`src/rtl/bk_pkg.sv`:
```
// Shared types and prefix operators for the pipelined Brent-Kung adder.
// A gray cell yields only a group generate; its propagate is forced to 0.
package bk_pkg;

    typedef struct packed {
        logic g;
        logic p;
    } pg_t;

    function automatic int unsigned LEVELS(input int unsigned width);
        return $clog2(width);
    endfunction

    function automatic pg_t bk_black(input pg_t hi, input pg_t lo);
        pg_t r;
        r.g = hi.g | (hi.p & lo.g);
        r.p = hi.p & lo.p;
        return r;
    endfunction

    function automatic pg_t bk_gray(input pg_t hi, input pg_t lo);
        pg_t r;
        r   = bk_black(hi, lo);
        r.p = 1'b0;
        return r;
    endfunction

endpackage

```
`src/rtl/bk_cell.sv`:
```
// One prefix-tree node: (g,p) o (g0,p0), black or gray by parameter.
module bk_cell
    import bk_pkg::*;
#(
    parameter bit GRAY = 1'b0
) (
    input  pg_t i_hi,
    input  pg_t i_lo,
    output pg_t o_pg
);

    assign o_pg = GRAY ? bk_gray(i_hi, i_lo) : bk_black(i_hi, i_lo);

endmodule

```
`src/rtl/pipelined_bk_adder.sv`:
```
// Three-stage Brent-Kung adder/subtractor with valid/ready flow control.
// S1: generate/propagate, S2: prefix up-sweep, S3: down-sweep, sum and flags.
module pipelined_bk_adder
    import bk_pkg::*;
#(
    parameter int unsigned WIDTH  = 32,
    parameter bit          SUB_EN = 1'b1
) (
    input  logic             clk,
    input  logic             rst,
    input  logic             in_valid,
    output logic             in_ready,
    input  logic [WIDTH-1:0] a,
    input  logic [WIDTH-1:0] b,
    input  logic             cin,
    input  logic             sub,
    output logic             out_valid,
    input  logic             out_ready,
    output logic [WIDTH-1:0] sum,
    output logic             cout,
    output logic             ovf,
    output logic             zero
);

    localparam int L = int'(LEVELS(WIDTH));

    logic             w_adv;
    logic             w_sub;
    logic             w_cin_eff;
    logic [WIDTH-1:0] w_b;
    pg_t  [WIDTH-1:0] w_pg_in;
    pg_t  [WIDTH-1:0] w_up0;
    pg_t  [WIDTH-1:0] w_up_out;
    pg_t  [WIDTH-1:0] w_pre;
    logic [WIDTH-1:0] w_p1;
    logic [WIDTH-1:0] w_g_pre;
    logic [WIDTH-1:0] w_unused_pre_p;
    logic [WIDTH-1:0] w_c;
    logic [WIDTH-1:0] w_sum;

    logic             r1_v, r2_v, r3_v;
    logic             r1_cin, r2_cin;
    pg_t  [WIDTH-1:0] r1_pg;
    pg_t  [WIDTH-1:0] r2_pg;
    logic [WIDTH-1:0] r2_p;
    logic [WIDTH-1:0] r3_sum;
    logic             r3_cout, r3_ovf, r3_zero;

    assign w_adv     = !r3_v || out_ready;
    assign in_ready  = w_adv;
    assign w_sub     = SUB_EN && sub;
    assign w_b       = w_sub ? ~b : b;
    assign w_cin_eff = w_sub ? 1'b1 : cin;

    for (genvar i = 0; i < WIDTH; i++) begin : g_bit
        assign w_pg_in[i].g      = a[i] & w_b[i];
        assign w_pg_in[i].p      = a[i] ^ w_b[i];
        assign w_p1[i]           = r1_pg[i].p;
        assign w_g_pre[i]        = w_pre[i].g;
        assign w_unused_pre_p[i] = w_pre[i].p;
        if (i > 0) begin : g_fwd
            assign w_up0[i] = r1_pg[i];
        end
    end

    // Carry-in folded into bit 0, so every prefix below already includes it.
    bk_cell #(.GRAY(1'b1)) u_cin_cell (
        .i_hi (r1_pg[0]),
        .i_lo ({r1_cin, 1'b0}),
        .o_pg (w_up0[0])
    );

    for (genvar l = 0; l < L; l++) begin : g_up
        pg_t [WIDTH-1:0] w_in, w_out;
        if (l == 0) begin : g_src
            assign w_in = w_up0;
        end else begin : g_src
            assign w_in = g_up[l-1].w_out;
        end
        for (genvar i = 0; i < WIDTH; i++) begin : g_node
            if (((i + 1) % (2 ** (l + 1))) == 0) begin : g_cell
                bk_cell #(.GRAY((i + 1) == (2 ** (l + 1)))) u_cell (
                    .i_hi (w_in[i]),
                    .i_lo (w_in[i - (2 ** l)]),
                    .o_pg (w_out[i])
                );
            end else begin : g_pass
                assign w_out[i] = w_in[i];
            end
        end
    end
    assign w_up_out = g_up[L-1].w_out;

    // Down-sweep: every lower operand is already a full prefix, hence gray.
    for (genvar k = 0; k < L - 1; k++) begin : g_dn
        localparam int D = 2 ** (L - 2 - k);
        pg_t [WIDTH-1:0] w_in, w_out;
        if (k == 0) begin : g_src
            assign w_in = r2_pg;
        end else begin : g_src
            assign w_in = g_dn[k-1].w_out;
        end
        for (genvar i = 0; i < WIDTH; i++) begin : g_node
            if ((i + 1) > D && ((i + 1) % (2 * D)) == D) begin : g_cell
                bk_cell #(.GRAY(1'b1)) u_cell (
                    .i_hi (w_in[i]),
                    .i_lo (w_in[i - D]),
                    .o_pg (w_out[i])
                );
            end else begin : g_pass
                assign w_out[i] = w_in[i];
            end
        end
    end
    assign w_pre = g_dn[L-2].w_out;

    assign w_c   = {w_g_pre[WIDTH-2:0], r2_cin};
    assign w_sum = r2_p ^ w_c;

    always_ff @(posedge clk or posedge rst) begin
        if (rst) begin
            r1_v    <= 1'b0;
            r2_v    <= 1'b0;
            r3_v    <= 1'b0;
            r1_cin  <= 1'b0;
            r2_cin  <= 1'b0;
            r1_pg   <= '0;
            r2_pg   <= '0;
            r2_p    <= '0;
            r3_sum  <= '0;
            r3_cout <= 1'b0;
            r3_ovf  <= 1'b0;
            r3_zero <= 1'b0;
        end else if (w_adv) begin
            r1_v    <= in_valid;
            r1_pg   <= w_pg_in;
            r1_cin  <= w_cin_eff;
            r2_v    <= r1_v;
            r2_pg   <= w_up_out;
            r2_p    <= w_p1;
            r2_cin  <= r1_cin;
            r3_v    <= r2_v;
            r3_sum  <= w_sum;
            r3_cout <= w_g_pre[WIDTH-1];
            r3_ovf  <= w_c[WIDTH-1] ^ w_g_pre[WIDTH-1];
            r3_zero <= ~|w_sum;
        end
    end

    assign out_valid = r3_v;
    assign sum       = r3_sum;
    assign cout      = r3_cout;
    assign ovf       = r3_ovf;
    assign zero      = r3_zero;

endmodule

```
`config.mk`:
```
export PLATFORM = asap7
export DESIGN_NAME = pipelined_bk_adder
export DESIGN_NICKNAME = d
export VERILOG_FILES = /design/src/rtl/bk_pkg.sv /design/src/rtl/bk_cell.sv /design/src/rtl/pipelined_bk_adder.sv
export SDC_FILE = /design/constraint.sdc
export NUM_CORES = 1
export LEC_CHECK = 0
export BUFFER_PORTS_ARGS = -buffer_cell BUFx2_ASAP7_75t_R
export CAP_MARGIN = 40
export CELL_PAD_IN_SITES_DETAIL_PLACEMENT = 0
export CELL_PAD_IN_SITES_GLOBAL_PLACEMENT = 1
export CORE_MARGIN = 2.5
export CORE_UTILIZATION = 30
export CORNER = TC
export CTS_CLUSTER_DIAMETER = 10
export CTS_CLUSTER_SIZE = 14
export DETAILED_ROUTE_END_ITERATION = 7
export PLACE_DENSITY_LB_ADDON = 0.1
export SYNTH_ARGS = -nofsm -noshare
export SYNTH_HDL_FRONTEND = slang
export SYNTH_SLANG_ARGS = --single-unit
```
`constraint.sdc`:
```
# times in ps, capacitances in fF
create_clock -name clk -period 540 [get_ports clk]
set_input_delay 54 -clock clk [delete_from_list [all_inputs] [get_ports clk]]
set_output_delay 54 -clock clk [all_outputs]
set_load 5 [all_outputs]
```
After elaboration in Yosys (flattened, before gate mapping):

Cells that the tools add are included.
Widths: inputs -> output; s select.

* reductions and logical operators: 4
* multiplexer cells: 2
* bitwise operators: 209

Operators by type and width (number)
* $and 1x1->1: 116
* $or 1x1->1: 58
* $xor 1x1->1: 33
* $mux 32: 1
* $not 32->32: 1
* $reduce_or 32->1: 1
* $xor 32x32->32: 1
* $logic_not 1->1: 2
* $logic_or 1x1->1: 1
* $mux 1: 1

* input port bits: 70
* flip-flop bits (word level): 194

Depth between registers and ports, before layout:

Gate-level depths: netlist of the first run.

* depth in word-level cells: 12
* gate-level depth with buffers: 8

Hierarchy:

From an unflattened synthesis of the first run, not the netlist that was laid out.

* cells, all modules: 1042
* area total of the unflattened synthesis: 143.657 µm²

By module, submodules not included
* pipelined_bk_adder: cells each 894, times used 1, area each 131.730 µm²
* bk_cell at g_dn[0].g_node[23].g_cell.u_cell ...: cells each 3, times used 32, area each 0.219 µm²
* bk_cell at g_up[0].g_node[11].g_cell.u_cell ...: cells each 2, times used 26, area each 0.190 µm²

Worst setup path before layout of the first run:

OpenSTA, ideal clock, no wires.

* path type: reg2reg
* start: register r2_pg, in the netlist g_dn[0].w_in[15]
* end: register r3_zero (netlist: zero)
* stages on the path, launching flop included: 8
* path slack: 185.6 ps
* path buffers: 0
* data arrival time: 326.1 ps
* cell sequence: DFFASRHQNx1 > XOR2x2 > OR4x1 > OR5x1 > OR5x1 > OR4x1 > OR5x1 > OAI22x1

* cells in the longest elaborated chain, start to end: 9
* elaborated cells on any way between the ends: 17

Ends and longest elaborated chain
* start, declared: RTL line pipelined_bk_adder.sv:44 `pg_t [WIDTH-1:0] r2_pg;`
* start signal, assigned: RTL line pipelined_bk_adder.sv:139 `r2_pg <= w_up_out;`
* $and 1x1->1
* $or 1x1->1: RTL line bk_pkg.sv:16 `r.g = hi.g | (hi.p & lo.g);`
* $and 1x1->1
* $or 1x1->1: RTL line bk_pkg.sv:16
* $and 1x1->1
* $or 1x1->1: RTL line bk_pkg.sv:16
* $xor 32x32->32 (*): RTL line pipelined_bk_adder.sv:118 `assign w_sum = r2_p ^ w_c;`
* $reduce_or 32->1 (*): RTL line pipelined_bk_adder.sv:146 `r3_zero <= ~|w_sum;`
* $logic_not 1->1 (*): RTL line pipelined_bk_adder.sv:146
* end signal, assigned: RTL line pipelined_bk_adder.sv:146
* end, declared: RTL line pipelined_bk_adder.sv:47 `logic r3_cout, r3_ovf, r3_zero;`

Mark *: on every way between the ends. The rest lies on a longest branch, timed or not.
A chain may end at the register's enable or synchronous reset.

Worst setup path in the final report of the first run:

* start: register r3_v (netlist: out_valid)
* end: output port in_ready

* cells in the longest elaborated chain, start to end: 2

Ends and longest elaborated chain
* start, declared: RTL line pipelined_bk_adder.sv:41 `logic r1_v, r2_v, r3_v;`
* start signal, assigned: RTL line pipelined_bk_adder.sv:142 `r3_v <= r2_v;`
* $logic_not 1->1: RTL line pipelined_bk_adder.sv:49 `assign w_adv = !r3_v || out_ready;`
* $logic_or 1x1->1: RTL line pipelined_bk_adder.sv:49
* end, declared: RTL line pipelined_bk_adder.sv:12 `output logic in_ready,`

No other way between the ends.

==> impl_metrics.ini, run 1 <==
[run_status]
status = complete, but fails checks
violations = slew limit

[critical_path]
critPathKind = reg2out
critPathMaxStageDelay_ps = 74
path_cells = NOR2x1 -> INVx4 -> BUFx3 -> BUFx2
r2r_start = out_valid
cpLargestDelayFamily = buffers and inverters
crit_path_top_delay_cell = BUFx3
rr_endpoint = sum[16]
cp-start-kind = register
arrival_ps = 360
crit_required_ps = 486
crit_buf_inv = 3
critPathMaxFanout = 49
rrSetupSlack_ps = 150
cp-end-kind = primary output
rr_worst_depth = 4

[min_path]
min_path_cells = 3
hp-start = cin
hold_path.class = in2reg
holdPathEnd = r1_cin

[sta]
relSlewSlack_pct = -13.6
skew_ps = 7.34
max_clock_freq_mhz = 2420
period_share_pct = 76.7
period_minus_slack_ps = 414
final-setup-viol-count = 0
rsz0062_at_grt = false
hold_viol_final = 0
worst-slew-pin-transition_ps = 364
maxSlewViolCount = 51
fin_tns_setup_ps = 0

[drt]
routedWlPerCell_um = 2.29
via_count = 8131
dr.pass1.iters = 4
ant_nets = 0
wirelength_um = 2960
vias_per_cell = 6.28
drc_errors = 0
drt-initial-drc-count = 106

[place]
port-buffer-count = 106
gp_congestion = 0.531
dpl.hpwl_um = 2090

[synthesis]
syn_area_um2 = 133
yosys.area.top_type_share_pct = 51.2
avgSynthCellArea_um2 = 0.161
synth.distinct_cells = 24
yosys_register_bits = 179
ys.flop_type = DFFASRHQNx1
seq_area_frac_synth_pct = 51.2
syn_inst = 824
yosys.area_share.simple_pct = 13.3
synth_comb_area_leader = compound AO/OA/AOI/OAI gates
async_flop_share_pct = 100
synth-compound-area-share_pct = 18.8
synthXorXnorAreaFrac_pct = 11.9
synthAdderAreaFrac_pct = 0
synth_area_leaders = DFFASRHQNx1, XNOR2x2, OA21x2, AOI21x1, AND2x2
yosysWarnings = 1
yosysTopAreaCell = DFFASRHQNx1

[finish]
multi_input_area_um2 = 58.4
drive_gt1_share_pct = 38.0
num-fill-cells = 2161
regArea_um2 = 67.9
fin_nets = 1197
antenna_cells = 0
area_delta_synth_final_pct = 19.4
utilization_pct = 36.3

[clock_tree]
clock_sinks = 179
root_buffer = BUFx4
cts_inserted_buffers = 17
cts_tree = done
clkTransAtPathRegs_ps = 19
h-tree-depth = 4
clockBufferDepth = 2
ctsResizeCount = 0
insertion_delay_ps = 88

[grt]
grt_use_total_pct = 5.29
grt_pass1_vias = 7531
grt-ovfl-total = 0
grt_pass1_wl_um = 4480
grt_max_degree = 163

[floorplanning]
die_area_um2 = 677
dieWidth_um = 26.0
coreArea_um2 = 436
num_rows = 77
pin_count = 107
initial_core_util_pct = 30.4
chipHeight_um = 26.0

[power]
power_leakage_nw = 99.6
peakVddDrop_mv = 3.63
powerDensity_nw_per_um2 = 10200

[run]
maxCapViolCount = 0
per-layer routing:
layer,vias to the layer above,share of wire [%],GRT usage [%],wire length (um)
M7,-,0,0,0
M6,0,0,0,0
M5,0,3.6,1.72,107
M4,70,5.6,1.80,166
M3,253,47,10.2,1400
M2,4692,43,12.2,1280
M1,3116,-,-,-
layout make-up:
cell class	instances	area share, %
clock inverter	14	0.820
tie	179	4.95
inverter	71	2.03
sequential	179	42.9
multi-input combinational	530	36.9
tap	154	2.84
timing repair buffer	149	7.36
clock buffer	18	2.24
how the worst max path moves through the flow:
stage / cells past startpoint / startpoint / to
floorplan: 7 / g_dn[0].w_in[15] / zero
global placement: 7 / g_dn[0].w_in[15] / zero
detailed placement: 7 / g_dn[0].w_in[15] / zero
CTS: 4 / out_valid / in_ready
global route: 4 / out_valid / in_ready
finish: 4 / out_valid / in_ready
where the power goes:
group | leakage [nW] | total, mW | switching (mW) | internal [mW]
Clock | 6.83 | 0.309 | 0.159 | 0.149
Sequential | 31.1 | 0.647 | 0.115 | 0.533
Combinational | 61.6 | 0.658 | 0.331 | 0.327
synthesized netlist by cell type, types with 2 or more instances:
library cell    n
AND2x2         64
AND3x1          3
AO21x1         43
AOI21x1        62
BUFx2          42
DFFASRHQNx1   179
INVx1          71
NAND2x1        30
NOR2x1         34
OA211x2         4
OA21x2         79
OAI21x1        43
OAI22x1         2
OR2x2           7
OR3x1          44
OR4x1           9
OR5x1           6
XNOR2x2        66
XOR2x1          3
XOR2x2         29
flip-flops by register name, summed over array words and instances, names as in the netlist:
| name | count |
|---|---|
| g_up.w_in | 62 |
| sum | 32 |
| r1_cin | 1 |
| r1_pg | 2 |
| r2_v | 1 |
| r2_p | 32 |
| r1_v | 1 |
| zero | 1 |
| g_dn.w_in | 43 |
| ovf | 1 |
| out_valid | 1 |
| r2_cin | 1 |
| cout | 1 |
placed cells by master (no fill, tap or decap), types with 29 or more instances in the layout:
cell	count
TIEHIx1	179
AOI21x1	62
NOR2x1	34
AND2x2	64
OR3x1	44
XNOR2x2	66
INVx1	69
NAND2x1	30
BUFx2	143
OA21x2	79
AO21x1	43
DFFASRHQNx1	179
OAI21x1	43
XOR2x2	29
logic make-up (layout without fill, tap and decap cells):
| kind of cell | after synthesis | after routing |
|---|---|---|
| AOI/OAI and AO/OA | 234 | 234 |
| and+or+nand+nor | 198 | 198 |
| DFF | 179 | 179 |
| buffers and inverters | 114 | 252 |
| xor gates and xnor gates | 98 | 98 |
| other | 1 | 179 |
timing repair:
item / in CTS / in global routing
hold buffers: 35 / 2
endpoints found under the hold margin: 55 / 30
setup buffers: 0 / 0
worst register-to-register path: stages, from the launching register on:
cell,delay [ps]
DFFASRHQNx1,73
NOR2x1,36
BUFx10,59
OR2x2,178
OA21x2,24
metrics by stage:
stage | worst slack [ps] | cells | total power, mW | area [um^2] | hold slack, ps
after floorplan | 186 | 1002 | 1.18 | 140 | 53.2
after global placement | 167 | 1224 | 1.32 | 150 | 55.7
after detailed placement | 165 | 1224 | 1.32 | 150 | 56.0
after CTS | 126 | 1291 | 1.63 | 158 | 0.562
after global routing | 106 | 1294 | 1.68 | 158 | 1.70
final | 126 | 1294 | 1.61 | 158 | 8.48
Power figures use the tool's default switching activity.
==> run 2, diff against run 1 <==
==> constraint.sdc (replaced) <==
# times in ps, capacitances in fF
create_clock -name clk -period 353 [get_ports clk]
set_input_delay 35.3 -clock clk [delete_from_list [all_inputs] [get_ports clk]]
set_output_delay 35.3 -clock clk [all_outputs]
set_load 5 [all_outputs]
==> impl_metrics.ini, run 2 (synthesized netlist as in run 1, its figures left out) <==
[drt]
ant_nets = 0
via_count = 8412
drt-initial-drc-count = 185
vias_per_cell = 6.10
routedWlPerCell_um = 2.18
dr.pass1.iters = 4
drc_errors = 0
wirelength_um = 3000

[clock_tree]
h-tree-depth = 4
clock_sinks = 179
cts_inserted_buffers = 17
root_buffer = BUFx4
clkTransAtPathRegs_ps = 17
insertion_delay_ps = 88
postCtsSetupBuffers = 0
cts_tree = done
clockBufferDepth = 2

[finish]
num-fill-cells = 2237
layout_common_cells = BUFx2, DFFASRHQNx1, TIEHIx1
fin_nets = 1281
layout_commonest_cell = BUFx2
area_delta_synth_final_pct = 24.8
drive_gt1_share_pct = 42.2
antenna_cells = 0
largest_reg_flops = 62

[floorplanning]
dieWidth_um = 26.0
die_area_um2 = 677
coreArea_um2 = 436
chipHeight_um = 26.0
pin_count = 107
num_rows = 77
initial_core_util_pct = 30.4

[power]
power_leakage_nw = 108
powerDensity_nw_per_um2 = 15400
seq_power_share_pct = 38.6
clkPwrFrac_pct = 20.2
switching_power_mw = 0.911
peakVddDrop_mv = 5.12
power_mw = 2.56
internal_power_mw = 1.64
comb_power_share_pct = 41.2
swShare_pct = 35.7

[place]
dpl.hpwl_um = 2130
dp_slack_ps = -21.9
gp_congestion = 0.531
port-buffer-count = 106

[sta]
max_clock_freq_mhz = 2790
period_minus_slack_ps = 358
maxSlewViolCount = 46
hold_viol_final = 0
final-setup-viol-count = 1
setup_slack_ps = -5.30
worst-slew-pin-transition_ps = 381
period_share_pct = 102
rsz0062_at_grt = true
skew_ps = 5.89
fin_tns_setup_ps = -5.30
relSlewSlack_pct = -18.9

[grt]
grt_use_total_pct = 5.35
grt_pass1_vias = 7852
grt_max_degree = 150
grt-ovfl-total = 0
grt_pass1_wl_um = 4530

[critical_path]
crit_required_ps = 416
critPathMaxFanout = 5
arrival_ps = 421
path_common_cell = OR5x1
critPathKind = reg2reg
critPathMaxStageDelay_ps = 75
cp-start-kind = register
cp-end-kind = register
path_cells = XOR2x2 -> OR4x1 -> OR5x1 -> OR5x1 -> OR4x1 -> OR5x1 -> OAI22x1
rr_worst_depth = 7
crit_path_top_delay_cell = DFFASRHQNx1

[min_path]
min_path_cells = 4
hold_path.class = in2reg

[run_status]
violations = slew limit, setup timing
status = complete, but fails checks

[run]
maxCapViolCount = 0
-- run 2: cell count changes in the layout (fill, tap and decap cells not counted), sizes merged --
cell  change
INV       -9
BUF      +93
-- run 2: cell type report --
cell class                      instances  area [um^2]  share of cell area (%)
Clock buffer                           27         5.03                    3.04
Clock inverter                          5        0.408                   0.247
Inverter                               71         3.21                    1.94
Multi-Input combinational cell        530         58.5                    35.3
Sequential cell                       179         67.9                    41.0
Tap cell                              154         4.49                    2.71
Tie cell                              179         7.83                    4.73
Timing Repair Buffer                  233         18.2                    11.0
-- run 2: what timing repair did --
item | 4_1_cts | 5_1_grt
hold endpoints to repair | 115 | 12
resized for setup | 0 | 8
pin swaps | 7 | 2
hold buffers | 104 | 1
setup endpoints to repair | 1 | 42
-- run 2: critical path: cells and delay by family, from the launching register on --
| kind | cells | cell delay, ps |
|---|---|---|
| AND/OR/NAND/NOR | 5 | 207 |
| AO/OA/AOI/OAI | 1 | 15 |
| flip-flops | 1 | 75 |
| XOR/XNOR | 1 | 36 |
-- run 2: worst paths after layout --
check | start | end | slack, ps
setup / recovery | g_dn[0].w_in[15] | zero | -5
hold / removal | cin | r1_cin | 6
setup reg to reg | g_dn[0].w_in[15] | zero | -5
hold reg to reg | r2_v | out_valid | 50
max in group asynchronous | rst | g_up[0].w_in[55] | 221
min in group asynchronous | rst | sum[19] | 14
-- run 2: per-layer routing --
layer | wire, um | share of wire (%) | GRT usage (%) | up-vias
M1 | - | - | - | 3283
M5 | 114 | 3.8 | 1.88 | 0
M6 | 0 | 0 | 0 | 0
M2 | 1260 | 42 | 12.4 | 4776
M7 | 0 | 0 | 0 | -
M3 | 1430 | 48 | 10.2 | 279
M4 | 194 | 6.5 | 1.77 | 74
-- run 2: power groups by stage --
stage / clock network (mW) / registers [mW] / logic (mW)
2_1_floorplan: 0 / 0.973 / 0.835
4_1_cts: 0.527 / 0.992 / 1.06
5_1_grt: 0.544 / 1.00 / 1.11
3_3_place_gp: 0 / 1.01 / 1.04
6_report: 0.515 / 0.987 / 1.05
3_5_place_dp: 0 / 1.00 / 1.04
-- run 2: per-stage QoR --
step	instance area [um^2]	instances	util [%]	hold slack, ps
6_report	165	1378	38.0	6.24
5_1_grt	165	1378	38.0	0.0952
4_1_cts	165	1377	37.9	0.514
3_5_place_dp	152	1241	34.9	55.0
3_3_place_gp	152	1241	34.9	54.6
2_1_floorplan	140	1002	-	43.2
==> run 3, diff against run 2 <==
--- a/config.mk
+++ b/config.mk
@@ -9,6 +9,7 @@
 export CAP_MARGIN = 40
 export CELL_PAD_IN_SITES_DETAIL_PLACEMENT = 0
 export CELL_PAD_IN_SITES_GLOBAL_PLACEMENT = 1
+export CORE_ASPECT_RATIO = 1.25
 export CORE_MARGIN = 2.5
 export CORE_UTILIZATION = 30
 export CORNER = TC
==> impl_metrics.ini, run 3 (synthesized netlist as in run 1, its figures left out) <==
[run_status]
status = complete, but fails checks
violations = setup timing

[floorplanning]
initial_core_util_pct = 30.5
chipHeight_um = 28.5
pin_count = 107
die_area_um2 = 678
num_rows = 86
dieWidth_um = 23.8
coreArea_um2 = 435

[grt]
grt_use_total_pct = 5.42
m3_usage_pct = 10.7
grt_most_used_layer = M2
grt_pass1_vias = 7972
grt-ovfl-total = 0
grt_util_m2_pct = 12.0
grt_pass1_wl_um = 4610
gr-usage-m4_pct = 1.80
grt_max_degree = 105

[sta]
hold_viol_final = 0
skew_ps = 6.81
period_share_pct = 104
maxSlewViolCount = 0
worst-slew-pin-transition_ps = 216
period_minus_slack_ps = 366
hold_ws_ps = 4.95
relSlewSlack_pct = 32.7
max_clock_freq_mhz = 2730
final-setup-viol-count = 1
setup_slack_ps = -12.9
rsz0062_at_grt = true
fin_tns_setup_ps = -12.9

[run]
maxCapViolCount = 0

[finish]
num-fill-cells = 2218
layout_commonest_cell = BUFx2
fin_nets = 1248
area_delta_synth_final_pct = 24.2
antenna_cells = 0
multi_input_area_um2 = 58.4
drive_gt1_share_pct = 40.6
largest_reg_flops = 62
regArea_um2 = 67.9
utilization_pct = 37.9
finalNonFillerCells = 1363
layout_common_cells = BUFx2, DFFASRHQNx1, TIEHIx1

[drt]
drt-initial-drc-count = 119
vias_per_cell = 6.12
wirelength_um = 3000
routedWlPerCell_um = 2.20
ant_nets = 0
dr.pass1.iters = 4
drc_errors = 0
via_count = 8346

[critical_path]
critPathMaxFanout = 5
critPathKind = reg2reg
cp-end-kind = register
path_cells = XOR2x2 -> OR4x1 -> OR5x1 -> OR5x1 -> OR4x1 -> OR5x1 -> OAI22x1
crit_path_top_delay_cell = DFFASRHQNx1
cp-start-kind = register
crit_required_ps = 402
critPathMaxStageDelay_ps = 75
path_common_cell = OR5x1
arrival_ps = 415

[power]
powerDensity_nw_per_um2 = 16000
switching_power_mw = 0.937
clkPwrFrac_pct = 23.1
peakVddDrop_mv = 6.21
comb_power_share_pct = 39.5
swShare_pct = 35.5
seq_power_share_pct = 37.4
power_leakage_nw = 108
internal_power_mw = 1.70

[place]
dp_slack_ps = -17.3
dp_cells = 1258
dpl.hpwl_um = 2180
gp_congestion = 0.519
port-buffer-count = 106

[clock_tree]
clockBufferDepth = 2
root_buffer = BUFx8
insertion_delay_ps = 80
h-tree-depth = 4
cts_tree = done
cts_inserted_buffers = 17
clock_sinks = 179
clkTransAtPathRegs_ps = 15
postCtsSetupBuffers = 0

[min_path]
hold_path.class = in2reg
==> run 3: cell types whose count changed in the layout (fill, tap and decap cells not counted), sizes merged <==
cell  change
BUF      -36
INV       +3
==> run 3: layer usage <==
layer  vias to the layer above  wire (um)
M1                        3217          -
M2                        4802       1230
M3                         254       1480
M4                          73        183
M5                           0        108
M6                           0          0
M7                           -          0
==> run 3: worst paths after layout <==
| path | cells past startpoint | end | slack (ps) | startpoint |
|---|---|---|---|---|
| max | 7 | zero | -13 | g_dn[0].w_in[15] |
| min | 4 | g_up[0].w_in[31] | 5 | b[15] |
| max reg2reg | 7 | zero | -13 | g_dn[0].w_in[15] |
| min reg2reg | 1 | g_dn[0].w_in[42] | 56 | g_dn[0].w_in[42] |
| max in group asynchronous | 5 | zero | 207 | rst |
| min in group asynchronous | 4 | g_up[0].w_in[38] | 17 | rst |
==> run 3: worst max-delay path, delay by kind of cell, from the launching register on <==
kind	cells	cell delay, ps
flops	1	75
compound gates	1	16
xor+xnor	1	36
simple gates	5	208
==> run 3: area by class of cell <==
| class | count | share of cell area [%] |
|---|---|---|
| tie | 179 | 4.75 |
| clock buffer | 24 | 3.67 |
| inverter | 71 | 1.95 |
| sequential | 179 | 41.2 |
| multi-input combinational | 530 | 35.5 |
| timing repair buffer | 200 | 9.54 |
| tap | 172 | 3.04 |
| clock inverter | 8 | 0.381 |
==> run 3: timing repair <==
action,in CTS,in global routing
pin swaps,4,2
hold buffers,73,0
hold endpoints to repair,117,0
setup endpoints to repair,2,2
gates resized for setup,2,5
==> run 3: through the flow <==
step           total power [mW]  instance area (um^2)
2_1_floorplan              1.81                   140
3_3_place_gp               2.04                   152
3_5_place_dp               2.04                   152
4_1_cts                    2.67                   164
5_1_grt                    2.75                   165
6_report                   2.64                   165
==> run 3: power groups by stage <==
stage	clock, mW	combinational [mW]	sequential [mW]
2_1_floorplan	0	0.835	0.973
3_3_place_gp	0	1.04	1.00
3_5_place_dp	0	1.04	1.00
4_1_cts	0.623	1.06	0.993
5_1_grt	0.642	1.10	1.01
6_report	0.610	1.04	0.987
